File: src/rtl/arith_pkg.sv
// Shared arithmetic package: widths and stage helpers common to the pipelined
// adder and subtractor datapaths.
package arith_pkg;

   localparam int ARITH_DEFAULT_WIDTH = 8;
   localparam int ARITH_DEFAULT_CHUNK = 4;

   // Number of pipeline stages when WIDTH is cut into CHUNK-bit slices.
   function automatic int num_stages(input int width, input int chunk);
      return width / chunk;
   endfunction

   // True when the slicing is legal: at least one full slice and no remainder.
   function automatic bit width_is_valid(input int width, input int chunk);
      return (chunk > 0) && (width >= chunk) && ((width % chunk) == 0);
   endfunction

endpackage

File: src/rtl/param_subtractor_pipe_if.sv
// Operand/result bundle of the pipelined subtractor. The master drives operands
// and consumes results; the slave is the subtractor itself.
interface param_subtractor_pipe_if
   import arith_pkg::*;
#(
   parameter int WIDTH = ARITH_DEFAULT_WIDTH
);

   logic             valid_in;
   logic [WIDTH-1:0] a;
   logic [WIDTH-1:0] b;
   logic             bin;
   logic             valid_out;
   logic [WIDTH-1:0] diff;
   logic             bout;
   logic             ovf;

   modport master (
      output valid_in, a, b, bin,
      input  valid_out, diff, bout, ovf
   );

   modport slave (
      input  valid_in, a, b, bin,
      output valid_out, diff, bout, ovf
   );

endinterface

File: src/rtl/sub_slice.sv
// Combinational CHUNK-bit subtractor slice with borrow in/out. The subtraction
// is done as a + ~b + ~borrow_in so the carry out is the inverted borrow.
module sub_slice #(
   parameter int CHUNK = 4
) (
   input  logic [CHUNK-1:0] a,
   input  logic [CHUNK-1:0] b,
   input  logic             borrow_in,
   output logic [CHUNK-1:0] diff,
   output logic             borrow_out
);

   logic [CHUNK:0] sum;

   assign sum        = {1'b0, a} + {1'b0, ~b} + {{CHUNK{1'b0}}, ~borrow_in};
   assign diff       = sum[CHUNK-1:0];
   assign borrow_out = ~sum[CHUNK];

endmodule

File: src/rtl/param_subtractor_pipe.sv
// Pipelined two's-complement subtractor: diff = a - b - bin, one CHUNK-bit
// slice per stage with the borrow registered between stages. Upper operand
// slices are skewed in, lower result slices are deskewed out, and every data
// register loads only when the valid bit travelling with it is set.
module param_subtractor_pipe
   import arith_pkg::*;
#(
   parameter int WIDTH = ARITH_DEFAULT_WIDTH,
   parameter int CHUNK = ARITH_DEFAULT_CHUNK
) (
   input  logic                    clk,
   input  logic                    rst,
   param_subtractor_pipe_if.slave  bus
);

   localparam int STAGES = num_stages(WIDTH, CHUNK);

   if (!width_is_valid(WIDTH, CHUNK)) begin : g_param_check
      $error("param_subtractor_pipe: WIDTH (%0d) must be a non-zero multiple of CHUNK (%0d)",
             WIDTH, CHUNK);
   end

   // v_in[k] qualifies the data entering stage k, v_q[k] the data leaving it.
   logic [STAGES-1:0] v_in;
   logic [STAGES-1:0] v_q;
   logic [STAGES-1:0] brw;
   logic              ovf_q;

   assign v_in[0] = bus.valid_in;

   for (genvar k = 1; k < STAGES; k++) begin : g_valid_link
      assign v_in[k] = v_q[k-1];
   end

   // Valid chain: bubbles shift through unchanged so ordering is preserved.
   always_ff @(posedge clk or negedge rst) begin
      if (!rst) begin
         v_q <= '0;
      end else begin
         v_q <= v_in;
      end
   end

   for (genvar k = 0; k < STAGES; k++) begin : g_stage
      logic [CHUNK-1:0] op_a;
      logic [CHUNK-1:0] op_b;
      logic [CHUNK-1:0] slice_diff;
      logic [CHUNK-1:0] res_q;
      logic             borrow_in;
      logic             slice_bout;
      logic             bout_q;

      if (k == 0) begin : g_direct
         assign op_a      = bus.a[CHUNK-1:0];
         assign op_b      = bus.b[CHUNK-1:0];
         assign borrow_in = bus.bin;
      end else begin : g_skew
         logic [CHUNK-1:0] a_sk [k];
         logic [CHUNK-1:0] b_sk [k];

         // Skew chain: delay operand slice k by k cycles, stepping with its operation.
         always_ff @(posedge clk or negedge rst) begin
            if (!rst) begin
               for (int j = 0; j < k; j++) begin
                  a_sk[j] <= '0;
                  b_sk[j] <= '0;
               end
            end else begin
               if (v_in[0]) begin
                  a_sk[0] <= bus.a[k*CHUNK +: CHUNK];
                  b_sk[0] <= bus.b[k*CHUNK +: CHUNK];
               end
               for (int j = 1; j < k; j++) begin
                  if (v_in[j]) begin
                     a_sk[j] <= a_sk[j-1];
                     b_sk[j] <= b_sk[j-1];
                  end
               end
            end
         end

         assign op_a      = a_sk[k-1];
         assign op_b      = b_sk[k-1];
         assign borrow_in = brw[k-1];
      end

      sub_slice #(.CHUNK(CHUNK)) u_slice (
         .a          (op_a),
         .b          (op_b),
         .borrow_in  (borrow_in),
         .diff       (slice_diff),
         .borrow_out (slice_bout)
      );

      // Stage register: capture this slice's result and borrow for a valid operation.
      always_ff @(posedge clk or negedge rst) begin
         if (!rst) begin
            res_q  <= '0;
            bout_q <= 1'b0;
         end else if (v_in[k]) begin
            res_q  <= slice_diff;
            bout_q <= slice_bout;
         end
      end

      assign brw[k] = bout_q;

      if (k < STAGES - 1) begin : g_deskew
         localparam int DEPTH = STAGES - 1 - k;
         logic [CHUNK-1:0] dsk [DEPTH];

         // Deskew chain: hold back this low slice until the top slice is done.
         always_ff @(posedge clk or negedge rst) begin
            if (!rst) begin
               for (int j = 0; j < DEPTH; j++) begin
                  dsk[j] <= '0;
               end
            end else begin
               if (v_in[k+1]) begin
                  dsk[0] <= res_q;
               end
               for (int j = 1; j < DEPTH; j++) begin
                  if (v_in[k+1+j]) begin
                     dsk[j] <= dsk[j-1];
                  end
               end
            end
         end

         assign bus.diff[k*CHUNK +: CHUNK] = dsk[DEPTH-1];
      end else begin : g_last
         // Signed overflow: operand signs differ and the result sign left the minuend's.
         always_ff @(posedge clk or negedge rst) begin
            if (!rst) begin
               ovf_q <= 1'b0;
            end else if (v_in[k]) begin
               ovf_q <= (op_a[CHUNK-1] != op_b[CHUNK-1]) &&
                        (slice_diff[CHUNK-1] != op_a[CHUNK-1]);
            end
         end

         assign bus.diff[k*CHUNK +: CHUNK] = res_q;
      end
   end

   assign bus.valid_out = v_q[STAGES-1];
   assign bus.bout      = brw[STAGES-1];
   assign bus.ovf       = ovf_q;

endmodule

File: src/flat_wrapper.sv
// flat-port wrapper written by rule: the top's interface ports become plain ports
module param_subtractor_pipe_flat import arith_pkg::*;
#(
   parameter int WIDTH = ARITH_DEFAULT_WIDTH,
   parameter int CHUNK = ARITH_DEFAULT_CHUNK
)
  (clk, rst, bus_valid_in, bus_a, bus_b, bus_bin, bus_valid_out, bus_diff, bus_bout, bus_ovf);
  param_subtractor_pipe_if #(.WIDTH(WIDTH)) bus_i ();
  input  logic clk;
  input  logic rst;
  input wire logic [$bits(bus_i.valid_in)-1:0] bus_valid_in;
  input wire logic [$bits(bus_i.a)-1:0] bus_a;
  input wire logic [$bits(bus_i.b)-1:0] bus_b;
  input wire logic [$bits(bus_i.bin)-1:0] bus_bin;
  output wire logic [$bits(bus_i.valid_out)-1:0] bus_valid_out;
  output wire logic [$bits(bus_i.diff)-1:0] bus_diff;
  output wire logic [$bits(bus_i.bout)-1:0] bus_bout;
  output wire logic [$bits(bus_i.ovf)-1:0] bus_ovf;
  assign bus_i.valid_in = bus_valid_in;
  assign bus_i.a = bus_a;
  assign bus_i.b = bus_b;
  assign bus_i.bin = bus_bin;
  assign bus_valid_out = bus_i.valid_out;
  assign bus_diff = bus_i.diff;
  assign bus_bout = bus_i.bout;
  assign bus_ovf = bus_i.ovf;
  param_subtractor_pipe #(.WIDTH(WIDTH), .CHUNK(CHUNK)) u_core (.clk(clk), .rst(rst), .bus(bus_i));
endmodule
File: config.mk
export PLATFORM = asap7
export DESIGN_NAME = param_subtractor_pipe_flat
export DESIGN_NICKNAME = d
export VERILOG_FILES = /design/src/rtl/arith_pkg.sv /design/src/rtl/param_subtractor_pipe_if.sv /design/src/rtl/sub_slice.sv /design/src/rtl/param_subtractor_pipe.sv /design/src/flat_wrapper.sv
export SDC_FILE = /design/constraint.sdc
export NUM_CORES = 1
export LEC_CHECK = 0
export ABC_AREA = 1
export BUFFER_PORTS_ARGS = -buffer_cell BUFx2_ASAP7_75t_R
export CORE_MARGIN = 0.75
export CORE_UTILIZATION = 31
export CORNER = TC
export DETAILED_ROUTE_END_ITERATION = 6
export PLACE_DENSITY = 0.54
export SLEW_MARGIN = 20
export SYNTH_ARGS = -nofsm -noshare
export SYNTH_HDL_FRONTEND = slang
export SYNTH_SLANG_ARGS = --single-unit
File: constraint.sdc
# times in ps, capacitances in fF
create_clock -name clk -period 269 [get_ports clk]
set_clock_uncertainty 15 [all_clocks]
set_input_delay 40.35 -clock clk [delete_from_list [all_inputs] [get_ports clk]]
set_output_delay 40.35 -clock clk [all_outputs]
set_load 2 [all_outputs]
==> metrics.csv, run 1 <==
metric;value;unit
syn_inst;131;
min_period;293;ps
drcViolationCount;0;
gr-total-overflow;0;
reg2reg_slack;-24;ps
die_w;9.28;um
viasPerCell;4.74;
finalSetupViolCount;5;
ys_seq_area_share;50.5;%
wl;283;um
nets;231;
multiInputGateArea;7.52;um2
grt_pass1_wl;514;um
regArea;9.48;um2
diodes;0;
grt_max_degree;28;
cts_made_buffers;3;
m2Wirelength;127;um
boundaryPins;31;
r2r-start;u_core.g_stage[1].g_skew.b_sk[0];
cp.required;292;ps
start_util;32.1;%
fp.coreArea;58.4;um2
min_period_over_period;109;%
syn_area_per_cell;0.143;um2
synth_top_area_cell;DFFASRHQNx1;
critPathMaxFanout;3;
syn_area;18.8;um2
drive_above_1_share;32.8;%
cts.sinks;25;
io_buffers;30;
regToRegEndpoint;u_core.g_stage[1].res_q[3];
worst_pin_slew;120;ps
grt_pass1_vias;1259;
dieArea;86.1;um2
status;complete, but fails checks;
grt.total_usage;4.45;%
fp-row-count;28;
worstPathArrival;317;ps
vdd_ir_drop_max;2.40;mV
fin_area;25.2;um2
maxCapViolCount;0;
hold_class;input pin to async pin;
yosysWarnings;1;
ys_seq_elements;25;
final_common_cell;BUFx2;
wire_per_inst;1.09;um
ant_nets;0;
synth_top_area_share;50.5;%
first_pass_iters;2;
yosysUniqueCellTypes;20;
cts_htree_levels;1;
hold_violations;3;
area_growth;34.4;%
leakage;14.2;nW
start_kind;flip-flop;
relSlewSlack;62.5;%
rsz0062_at_grt;true;
rr_worst_depth;7;
drv_slew;0;
post-place-ws;-27.0;ps
layout.cells.most_common_list;BUFx2, NOR2x1, DFFASRHQNx1, TIEHIx1, INVx1;
dpl-instance-area;23.9;um2
die_h;9.28;um
criticalPathCategory;flip-flop to flip-flop;
synth_area_leaders;DFFASRHQNx1, NOR2x1, AO21x1;
m3WireLength;131;um
cts_buffer_depth;2;
violations;negative hold slack, negative setup slack;
p_per_area;10500;nW/um2
holdWs;-0.703;ps
wl_m4;18;um
cp-end-kind;flip-flop;
fmaxAchievable;3410;MHz
vias;1232;
cts_tree;done;
finalWorstSetupSlack;-24.1;ps
hpwl;228;um
place.gp.congestion;0.514;
insertion_delay;49;ps
clk_pin_slew;42;ps
drtIter0Drc;25;
root_buffer;BUFx2;
fillCellCount;313;
[synthesized netlist by cell type]
| cell type | count |
|---|---|
| AND2x2 | 3 |
| AO21x1 | 22 |
| AO22x1 | 1 |
| AOI21x1 | 3 |
| BUFx2 | 3 |
| BUFx3 | 2 |
| DFFASRHQNx1 | 25 |
| FAx1 | 6 |
| INVx1 | 24 |
| INVx2 | 4 |
| INVx4 | 1 |
| NAND2x1 | 1 |
| NOR2x1 | 27 |
| OA21x2 | 1 |
| OA22x2 | 1 |
| OAI21x1 | 2 |
| OAI22x1 | 1 |
| TIEHIx1 | 1 |
| XNOR2x1 | 1 |
| XOR2x2 | 2 |
[worst max path at each step]
stage / end / depth (start not counted) / from
after floorplan: u_core.g_stage[1].res_q[3] / 7 / u_core.g_stage[1].g_skew.b_sk[0]
after global placement: u_core.g_stage[1].res_q[3] / 7 / u_core.g_stage[1].g_skew.b_sk[0]
after detailed placement: u_core.g_stage[1].res_q[3] / 7 / u_core.g_stage[1].g_skew.b_sk[0]
after CTS: u_core.g_stage[1].res_q[3] / 8 / u_core.g_stage[1].g_skew.a_sk[0]
after global routing: u_core.g_stage[1].res_q[3] / 7 / u_core.g_stage[1].g_skew.b_sk[0]
final: u_core.g_stage[1].res_q[3] / 7 / u_core.g_stage[1].g_skew.b_sk[0]
[routing by layer]
| layer | GRT usage (%) | part of all wire [%] | vias to the layer above |
|---|---|---|---|
| M2 | 10.1 | 45 | 678 |
| M5 | 1.14 | 1.8 | 0 |
| M1 | - | - | 498 |
| M6 | 0 | 0 | 0 |
| M4 | 1.56 | 6.4 | 11 |
| M7 | 0 | 0 | - |
| M3 | 8.86 | 46 | 45 |
[through the flow]
stage / TNS (ps) / total power [mW] / std cells / hold WS, ps / util, %
3_5_place_dp: -71.7 / 0.216 / 244 / 47.5 / 41.0
5_1_grt: -132 / 0.277 / 260 / 0.0795 / 43.2
4_1_cts: -80.0 / 0.266 / 259 / 0.609 / 42.9
6_report: -71.8 / 0.264 / 260 / -0.703 / 43.2
2_1_floorplan: -39.2 / 0.188 / 155 / 4.19 / -
3_3_place_gp: -43.8 / 0.215 / 244 / 46.1 / 41.0
[sequential cells by signal (all words and copies together) (netlist names)]
signal / flops
u_core.g_stage.bout_q: 1
u_core.g_stage.g_skew.b_sk: 4
u_core.g_stage.res_q: 8
u_core.v_q: 2
u_core.bus.bout: 1
u_core.g_stage.g_deskew.dsk: 4
u_core.g_stage.g_skew.a_sk: 4
u_core.bus.ovf: 1
[logic make-up (layout without fill, tap and decap cells)]
group                    count (synthesis)  count (layout)  share of synthesized area [%]
other                                    1              25                          0.233
buffers and inverters                   34              83                           9.41
XOR/XNOR                                 3               3                           2.64
flip-flops                              25              25                           50.5
AND/OR/NAND/NOR                         31              31                           14.5
adder cells (fa/ha/maj)                  6               6                           6.53
AO/OA/AOI/OAI                           31              31                           16.2
[timing repair]
item,4_1_cts,5_1_grt
pin swaps,5,3
hold endpoints to repair,33,0
setup endpoints to repair,4,5
resized for setup,0,1
hold buffers,9,0
gates cloned,0,0
setup buffers,2,1
[worst max-delay path, stage by stage (launching register included)]
cell and delay, ps:
DFFASRHQNx1 78, FAx1 60, INVx4 15, OAI21x1 19
INVx2 10, OAI21x1 19, FAx1 44, AO21x1 22
[power by group]
part | total, mW | switching (mW) | internal (mW) | leakage [nW]
clock network | 0.0473 | 0.0320 | 0.0153 | 0.273
registers | 0.121 | 0.0114 | 0.109 | 4.33
logic | 0.0961 | 0.0481 | 0.0479 | 9.55
total | 0.264 | 0.0916 | 0.172 | 14.2
[final cells by class]
| cell class | instances | area share [%] |
|---|---|---|
| inverter | 29 | 5.44 |
| multi-input combinational | 71 | 29.9 |
| timing repair buffer | 50 | 15.1 |
| tap | 56 | 6.48 |
| tie | 25 | 4.34 |
| sequential | 25 | 37.6 |
| clock buffer | 4 | 1.16 |
Power figures use the tool's default switching activity.
==> run 2, diff against run 1 <==
--- a/config.mk
+++ b/config.mk
@@ -11,7 +11,7 @@
 export CORE_UTILIZATION = 31
 export CORNER = TC
 export DETAILED_ROUTE_END_ITERATION = 6
-export PLACE_DENSITY = 0.54
+export PLACE_DENSITY = 0.52
 export SLEW_MARGIN = 20
 export SYNTH_ARGS = -nofsm -noshare
 export SYNTH_HDL_FRONTEND = slang
==> constraint.sdc (replaced) <==
# times in ps, capacitances in fF
create_clock -name clk -period 340 [get_ports clk]
set_clock_uncertainty 15 [all_clocks]
set_input_delay 51 -clock clk [delete_from_list [all_inputs] [get_ports clk]]
set_output_delay 51 -clock clk [all_outputs]
set_load 2 [all_outputs]
==> run 2 against run 1 <==
  * The flow now finishes without violations
  * Count of clock-buffer cells in the layout unchanged
  * Critical path depth up 1
  * Sequential cell count unchanged
  * Maximum frequency down 5.7%
  * Die area unchanged
  * Largest power group unchanged
  * Sequential power down 20%
  * Register-to-register slack better by 53 ps
  * Utilization down 1.7 points
  * Clock power down 21%
  * Routed wire length down 1.4%
==> metrics.csv, run 2 (synthesized netlist as in run 1, its figures left out) <==
metric;value;unit;change
postCtsSetupBuffers;0;;-2
relSlewSlack;53.5;%;-8.9 points
top_register;u_core.g_stage.res_q;;
cts_buffer_depth;2;;unchanged
grt_max_degree;28;;unchanged
cp.required;364;ps;+71 ps
area_growth;28.9;%;
start_util;32.1;%;unchanged
maxCapViolCount;0;;unchanged
ant_nets;0;;unchanged
hold_class;input pin to async pin;;
reg2reg_slack;29;ps;+53 ps
regToRegEndpoint;u_core.g_stage[1].res_q[3];;
drcViolationCount;0;;unchanged
start_kind;flip-flop;;
min_period_over_period;91.4;%;-18 points
fp.coreArea;58.4;um2;unchanged
dieArea;86.1;um2;unchanged
r2r-start;u_core.g_stage[1].g_skew.a_sk[0];;
root_buffer;BUFx2;;
fp-row-count;28;;unchanged
leakage;12.9;nW;-8.7%
rr_worst_depth;8;;+1
place.gp.congestion;0.492;;-4.2%
grt_pass1_vias;1217;;-3.3%
post-place-ws;31.8;ps;+58.9 ps
drv_slew;0;;unchanged
final_common_cell;BUFx2;;
wl;279;um;-1.4%
grt_pass1_wl;487;um;-5.3%
fmaxAchievable;3220;MHz;-5.7%
layout.cells.most_common_list;BUFx2, NOR2x1, DFFASRHQNx1, TIEHIx1, INVx1;;
cts_made_buffers;3;;unchanged
largest_reg_flops;8;;unchanged
drive_above_1_share;28.5;%;-4.3 points
clk_pin_slew;41;ps;about the same
finalSetupViolCount;0;;-5
finalWorstSetupSlack;29.3;ps;+53.4 ps
die_w;9.28;um;unchanged
hold_violations;0;;-3
min_period;311;ps;+17.6 ps
cp-end-kind;flip-flop;;
critPathMaxFanout;3;;unchanged
viasPerCell;4.65;;-1.9%
io_buffers;30;;unchanged
grt.total_usage;4.31;%;-0.13 points
cts_htree_levels;1;;unchanged
diodes;0;;unchanged
cts_tree;done;;
insertion_delay;50;ps;about the same
rsz0062_at_grt;false;;
criticalPathCategory;flip-flop to flip-flop;;
postLayoutCoreUtil;41.4;%;-1.7 points
cts.repair.resized;0;;unchanged
cts.sinks;25;;unchanged
vias;1157;;-6.1%
setup_tns;0;ps;+71.8 ps
die_h;9.28;um;unchanged
boundaryPins;31;;unchanged
nets;220;;-4.8%
status;complete, no violations;;
wire_per_inst;1.12;um;+2.9%
first_pass_iters;2;;unchanged
hpwl;224;um;-1.6%
power.total;202;uW;-24%
drtIter0Drc;23;;-8.0%
worst_pin_slew;149;ps;+28.5 ps
p_per_area;8350;nW/um2;-20%
vdd_ir_drop_max;1.66;mV;-31%
worstPathArrival;334;ps;+18 ps
gr-total-overflow;0;;unchanged
==> run 2: cell count changes in the layout (fill, tap and decap cells not counted) <==
cell / delta
BUFx3: -11
NAND2x1: +1
NAND2x2: -1
==> run 2: per-stage QoR <==
step | area, um2 | std cells | hold slack (ps)
after floorplan | 19.8 | 155 | 14.8
after global placement | 23.2 | 236 | 55.2
after detailed placement | 23.2 | 236 | 55.7
after CTS | 24.2 | 249 | 10.4
after global routing | 24.2 | 249 | 9.82
final | 24.2 | 249 | 10.6
==> run 2: routing by layer <==
metal | global-route usage [%] | vias to the layer above | wire length, um
M7 | 0 | - | 0
M4 | 1.42 | 14 | 13
M2 | 9.73 | 628 | 128
M6 | 0 | 0 | 0
M5 | 1.58 | 0 | 8
M1 | - | 477 | -
M3 | 8.35 | 38 | 129
==> run 2: repair_timing <==
| item | 4_1_cts | 5_1_grt |
|---|---|---|
| hold buffers | 9 | 0 |
| hold endpoints to repair | 33 | 0 |
| endpoints found under the setup margin | 0 | 0 |
==> run 2: how the worst max path moves through the flow <==
stage / from / to / slack [ps] / cells after the start
2_1_floorplan: u_core.g_stage[1].g_skew.a_sk[0] / u_core.g_stage[1].res_q[3] / 43 / 8
3_3_place_gp: u_core.g_stage[1].g_skew.a_sk[0] / u_core.g_stage[1].res_q[3] / 37 / 8
3_5_place_dp: u_core.g_stage[1].g_skew.a_sk[0] / u_core.g_stage[1].res_q[3] / 32 / 8
4_1_cts: u_core.g_stage[1].g_skew.a_sk[0] / u_core.g_stage[1].res_q[3] / 28 / 8
5_1_grt: u_core.g_stage[1].g_skew.a_sk[0] / u_core.g_stage[1].res_q[3] / 15 / 8
6_report: u_core.g_stage[1].g_skew.a_sk[0] / u_core.g_stage[1].res_q[3] / 29 / 8
==> run 2: cell type report <==
cell class                 instances  area, um2
clock buffer                       4      0.292
fill                             342       34.2
inverter                          29       1.37
multi-input combinational         71       7.46
sequential                        25       9.48
tap                               56       1.63
tie                               25       1.09
timing repair buffer              39       2.84
==> run 2: critical path, cell delays in order (launching register included) <==
cell	delay, ps
DFFASRHQNx1	69
INVx1	18
FAx1	57
INVx4	17
OAI21x1	21
INVx2	11
OAI21x1	20
FAx1	45
AO21x1	24
==> run 2: power breakdown <==
group	total, mW	switching (mW)	leakage [nW]	internal (mW)
logic	0.0680	0.0353	8.31	0.0327
registers	0.0965	0.0101	4.33	0.0864
clock network	0.0373	0.0252	0.273	0.0121
==> run 3, diff against run 2 <==
--- a/config.mk
+++ b/config.mk
@@ -8,10 +8,11 @@
 export ABC_AREA = 1
 export BUFFER_PORTS_ARGS = -buffer_cell BUFx2_ASAP7_75t_R
 export CORE_MARGIN = 0.75
-export CORE_UTILIZATION = 31
+export CORE_UTILIZATION = 45
 export CORNER = TC
+export CTS_CLUSTER_SIZE = 16
 export DETAILED_ROUTE_END_ITERATION = 6
-export PLACE_DENSITY = 0.52
+export PLACE_DENSITY = 0.69
 export SLEW_MARGIN = 20
 export SYNTH_ARGS = -nofsm -noshare
 export SYNTH_HDL_FRONTEND = slang
==> run 3 against run 2 <==
  * Sequential cell count unchanged
  * Count of clock-buffer cells in the layout unchanged
  * First-iteration DRC count up 13%
  * Register-to-register slack about the same
  * Hold slack better by 0.32 ps
  * Combinational power about the same
  * Sequential share of layout area up 0.48 points
  * Critical endpoint unchanged
  * Largest cell class unchanged
  * Largest power group unchanged
==> metrics.csv, run 3 (synthesized netlist as in run 1, its figures left out) <==
metric;value;unit;change
drcViolationCount;0;;unchanged
critPathMaxFanout;3;;unchanged
cp-end-kind;flip-flop;;
finalNonFillerCells;239;;-4.0%
cts_tree;done;;
finalSetupViolCount;0;;unchanged
largest_reg_flops;8;;unchanged
min_period;311;ps;+0.295 ps
postCtsSetupBuffers;0;;unchanged
relSlewSlack;53.6;%;about the same
drive_above_1_share;28.5;%;unchanged
hold_class;input pin to async pin;;
io_buffers;30;;unchanged
boundaryPins;31;;unchanged
start_util;47.0;%;+15 points
clk_pin_slew;42;ps;about the same
ant_nets;0;;unchanged
setup_tns;0;ps;unchanged
cts_buffer_depth;2;;unchanged
wl;268;um;-3.9%
worstPathArrival;334;ps;about the same
leakage;12.9;nW;unchanged
place_inst;226;;-4.2%
rsz0062_at_grt;false;;
vias;1186;;+2.5%
p_per_area;8450;nW/um2;+1.2%
cts_htree_levels;1;;unchanged
fillCellCount;226;;-34%
wire_per_inst;1.12;um;about the same
cts_made_buffers;3;;unchanged
root_buffer;BUFx2;;
viasPerCell;4.96;;+6.8%
dieArea;63.3;um2;-26%
grt_pass1_vias;1198;;-1.6%
drv_slew;0;;unchanged
holdWs;10.9;ps;+0.319 ps
criticalPathCategory;flip-flop to flip-flop;;
top_register;u_core.g_stage.res_q;;
grt_pass1_wl;479;um;-1.6%
cts.sinks;25;;unchanged
insertion_delay;49;ps;about the same
fp.coreArea;39.9;um2;-32%
grt_max_degree;28;;unchanged
hold_violations;0;;unchanged
start_kind;flip-flop;;
area_growth;27.4;%;
vdd_ir_drop_max;2.54;mV;+52%
layout.cells.most_common_list;BUFx2, NOR2x1, DFFASRHQNx1, TIEHIx1, INVx1;;
diodes;0;;unchanged
place.gp.congestion;0.494;;+0.35%
fmaxAchievable;3220;MHz;about the same
min_period_over_period;91.5;%;about the same
final_common_cell;BUFx2;;
worst_pin_slew;149;ps;-0.0616 ps
gr-total-overflow;0;;unchanged
hpwl;217;um;-3.3%
cp.required;363;ps;about the same
grt.total_usage;5.99;%;+1.7 points
first_pass_iters;2;;unchanged
postLayoutCoreUtil;59.8;%;+18 points
status;complete, no violations;;
power.total;202;uW;about the same
die_w;7.95;um;-14%
maxCapViolCount;0;;unchanged
die_h;7.95;um;-14%
fp-row-count;23;;-18%
nets;220;;unchanged
drtIter0Drc;26;;+13%
run 3: layer usage:
layer	wire length (um)	global-route usage [%]	share of wire [%]	vias up
M4	22	2.34	8.2	14
M7	0	0	0	-
M6	0	0	0	0
M3	127	12.1	47	52
M5	9	1.52	3.4	0
M1	-	-	-	477
M2	109	13.4	41	643
run 3: where the power goes:
group          internal [mW]  total, mW  switching, mW
Clock                 0.0121     0.0372         0.0251
Sequential            0.0864     0.0966         0.0102
Combinational         0.0327     0.0681         0.0354
run 3: critical path, stage by stage (launching register included):
cell and delay (ps):
DFFASRHQNx1 69, INVx1 18, FAx1 57, INVx4 17, OAI21x1 21, INVx2 11, OAI21x1 20, FAx1 46
AO21x1 25
run 3: through the flow:
stage          instance area (um2)  setup WS (ps)
2_1_floorplan                 19.8           43.5
3_3_place_gp                  22.9           37.8
3_5_place_dp                  22.9           32.7
4_1_cts                       23.9           28.4
5_1_grt                       23.9           15.7
6_report                      23.9           29.0
run 3: cell type report:
type | count | area, um2 | area share, %
Sequential cell | 25 | 9.48 | 39.7
Multi-Input combinational cell | 71 | 7.46 | 31.3
Timing Repair Buffer | 39 | 2.84 | 11.9
Inverter | 29 | 1.37 | 5.74
Tap cell | 46 | 1.34 | 5.62
Tie cell | 25 | 1.09 | 4.58
Clock buffer | 4 | 0.292 | 1.22
run 3: final timing paths:
check	startpoint	to	slack (ps)	cells past startpoint
worst min-delay path	rst	u_core.g_stage[1].res_q[3]	11	2
max in group asynchronous	rst	u_core.v_q[0]	271	2
worst max register to register	u_core.g_stage[1].g_skew.a_sk[0]	u_core.g_stage[1].res_q[3]	29	8
worst max-delay path	u_core.g_stage[1].g_skew.a_sk[0]	u_core.g_stage[1].res_q[3]	29	8
min in group clk	bus_valid_in	u_core.v_q[0]	14	1
worst min register to register	u_core.g_stage[0].g_deskew.dsk[3]	u_core.g_stage[0].g_deskew.dsk[3]	52	2
run 3: repair_timing:
item / in CTS / in global routing
gates resized for setup: 0 / 0
setup endpoints to repair: 0 / 0
hold buffers: 9 / 0
endpoints found under the hold margin: 33 / 0
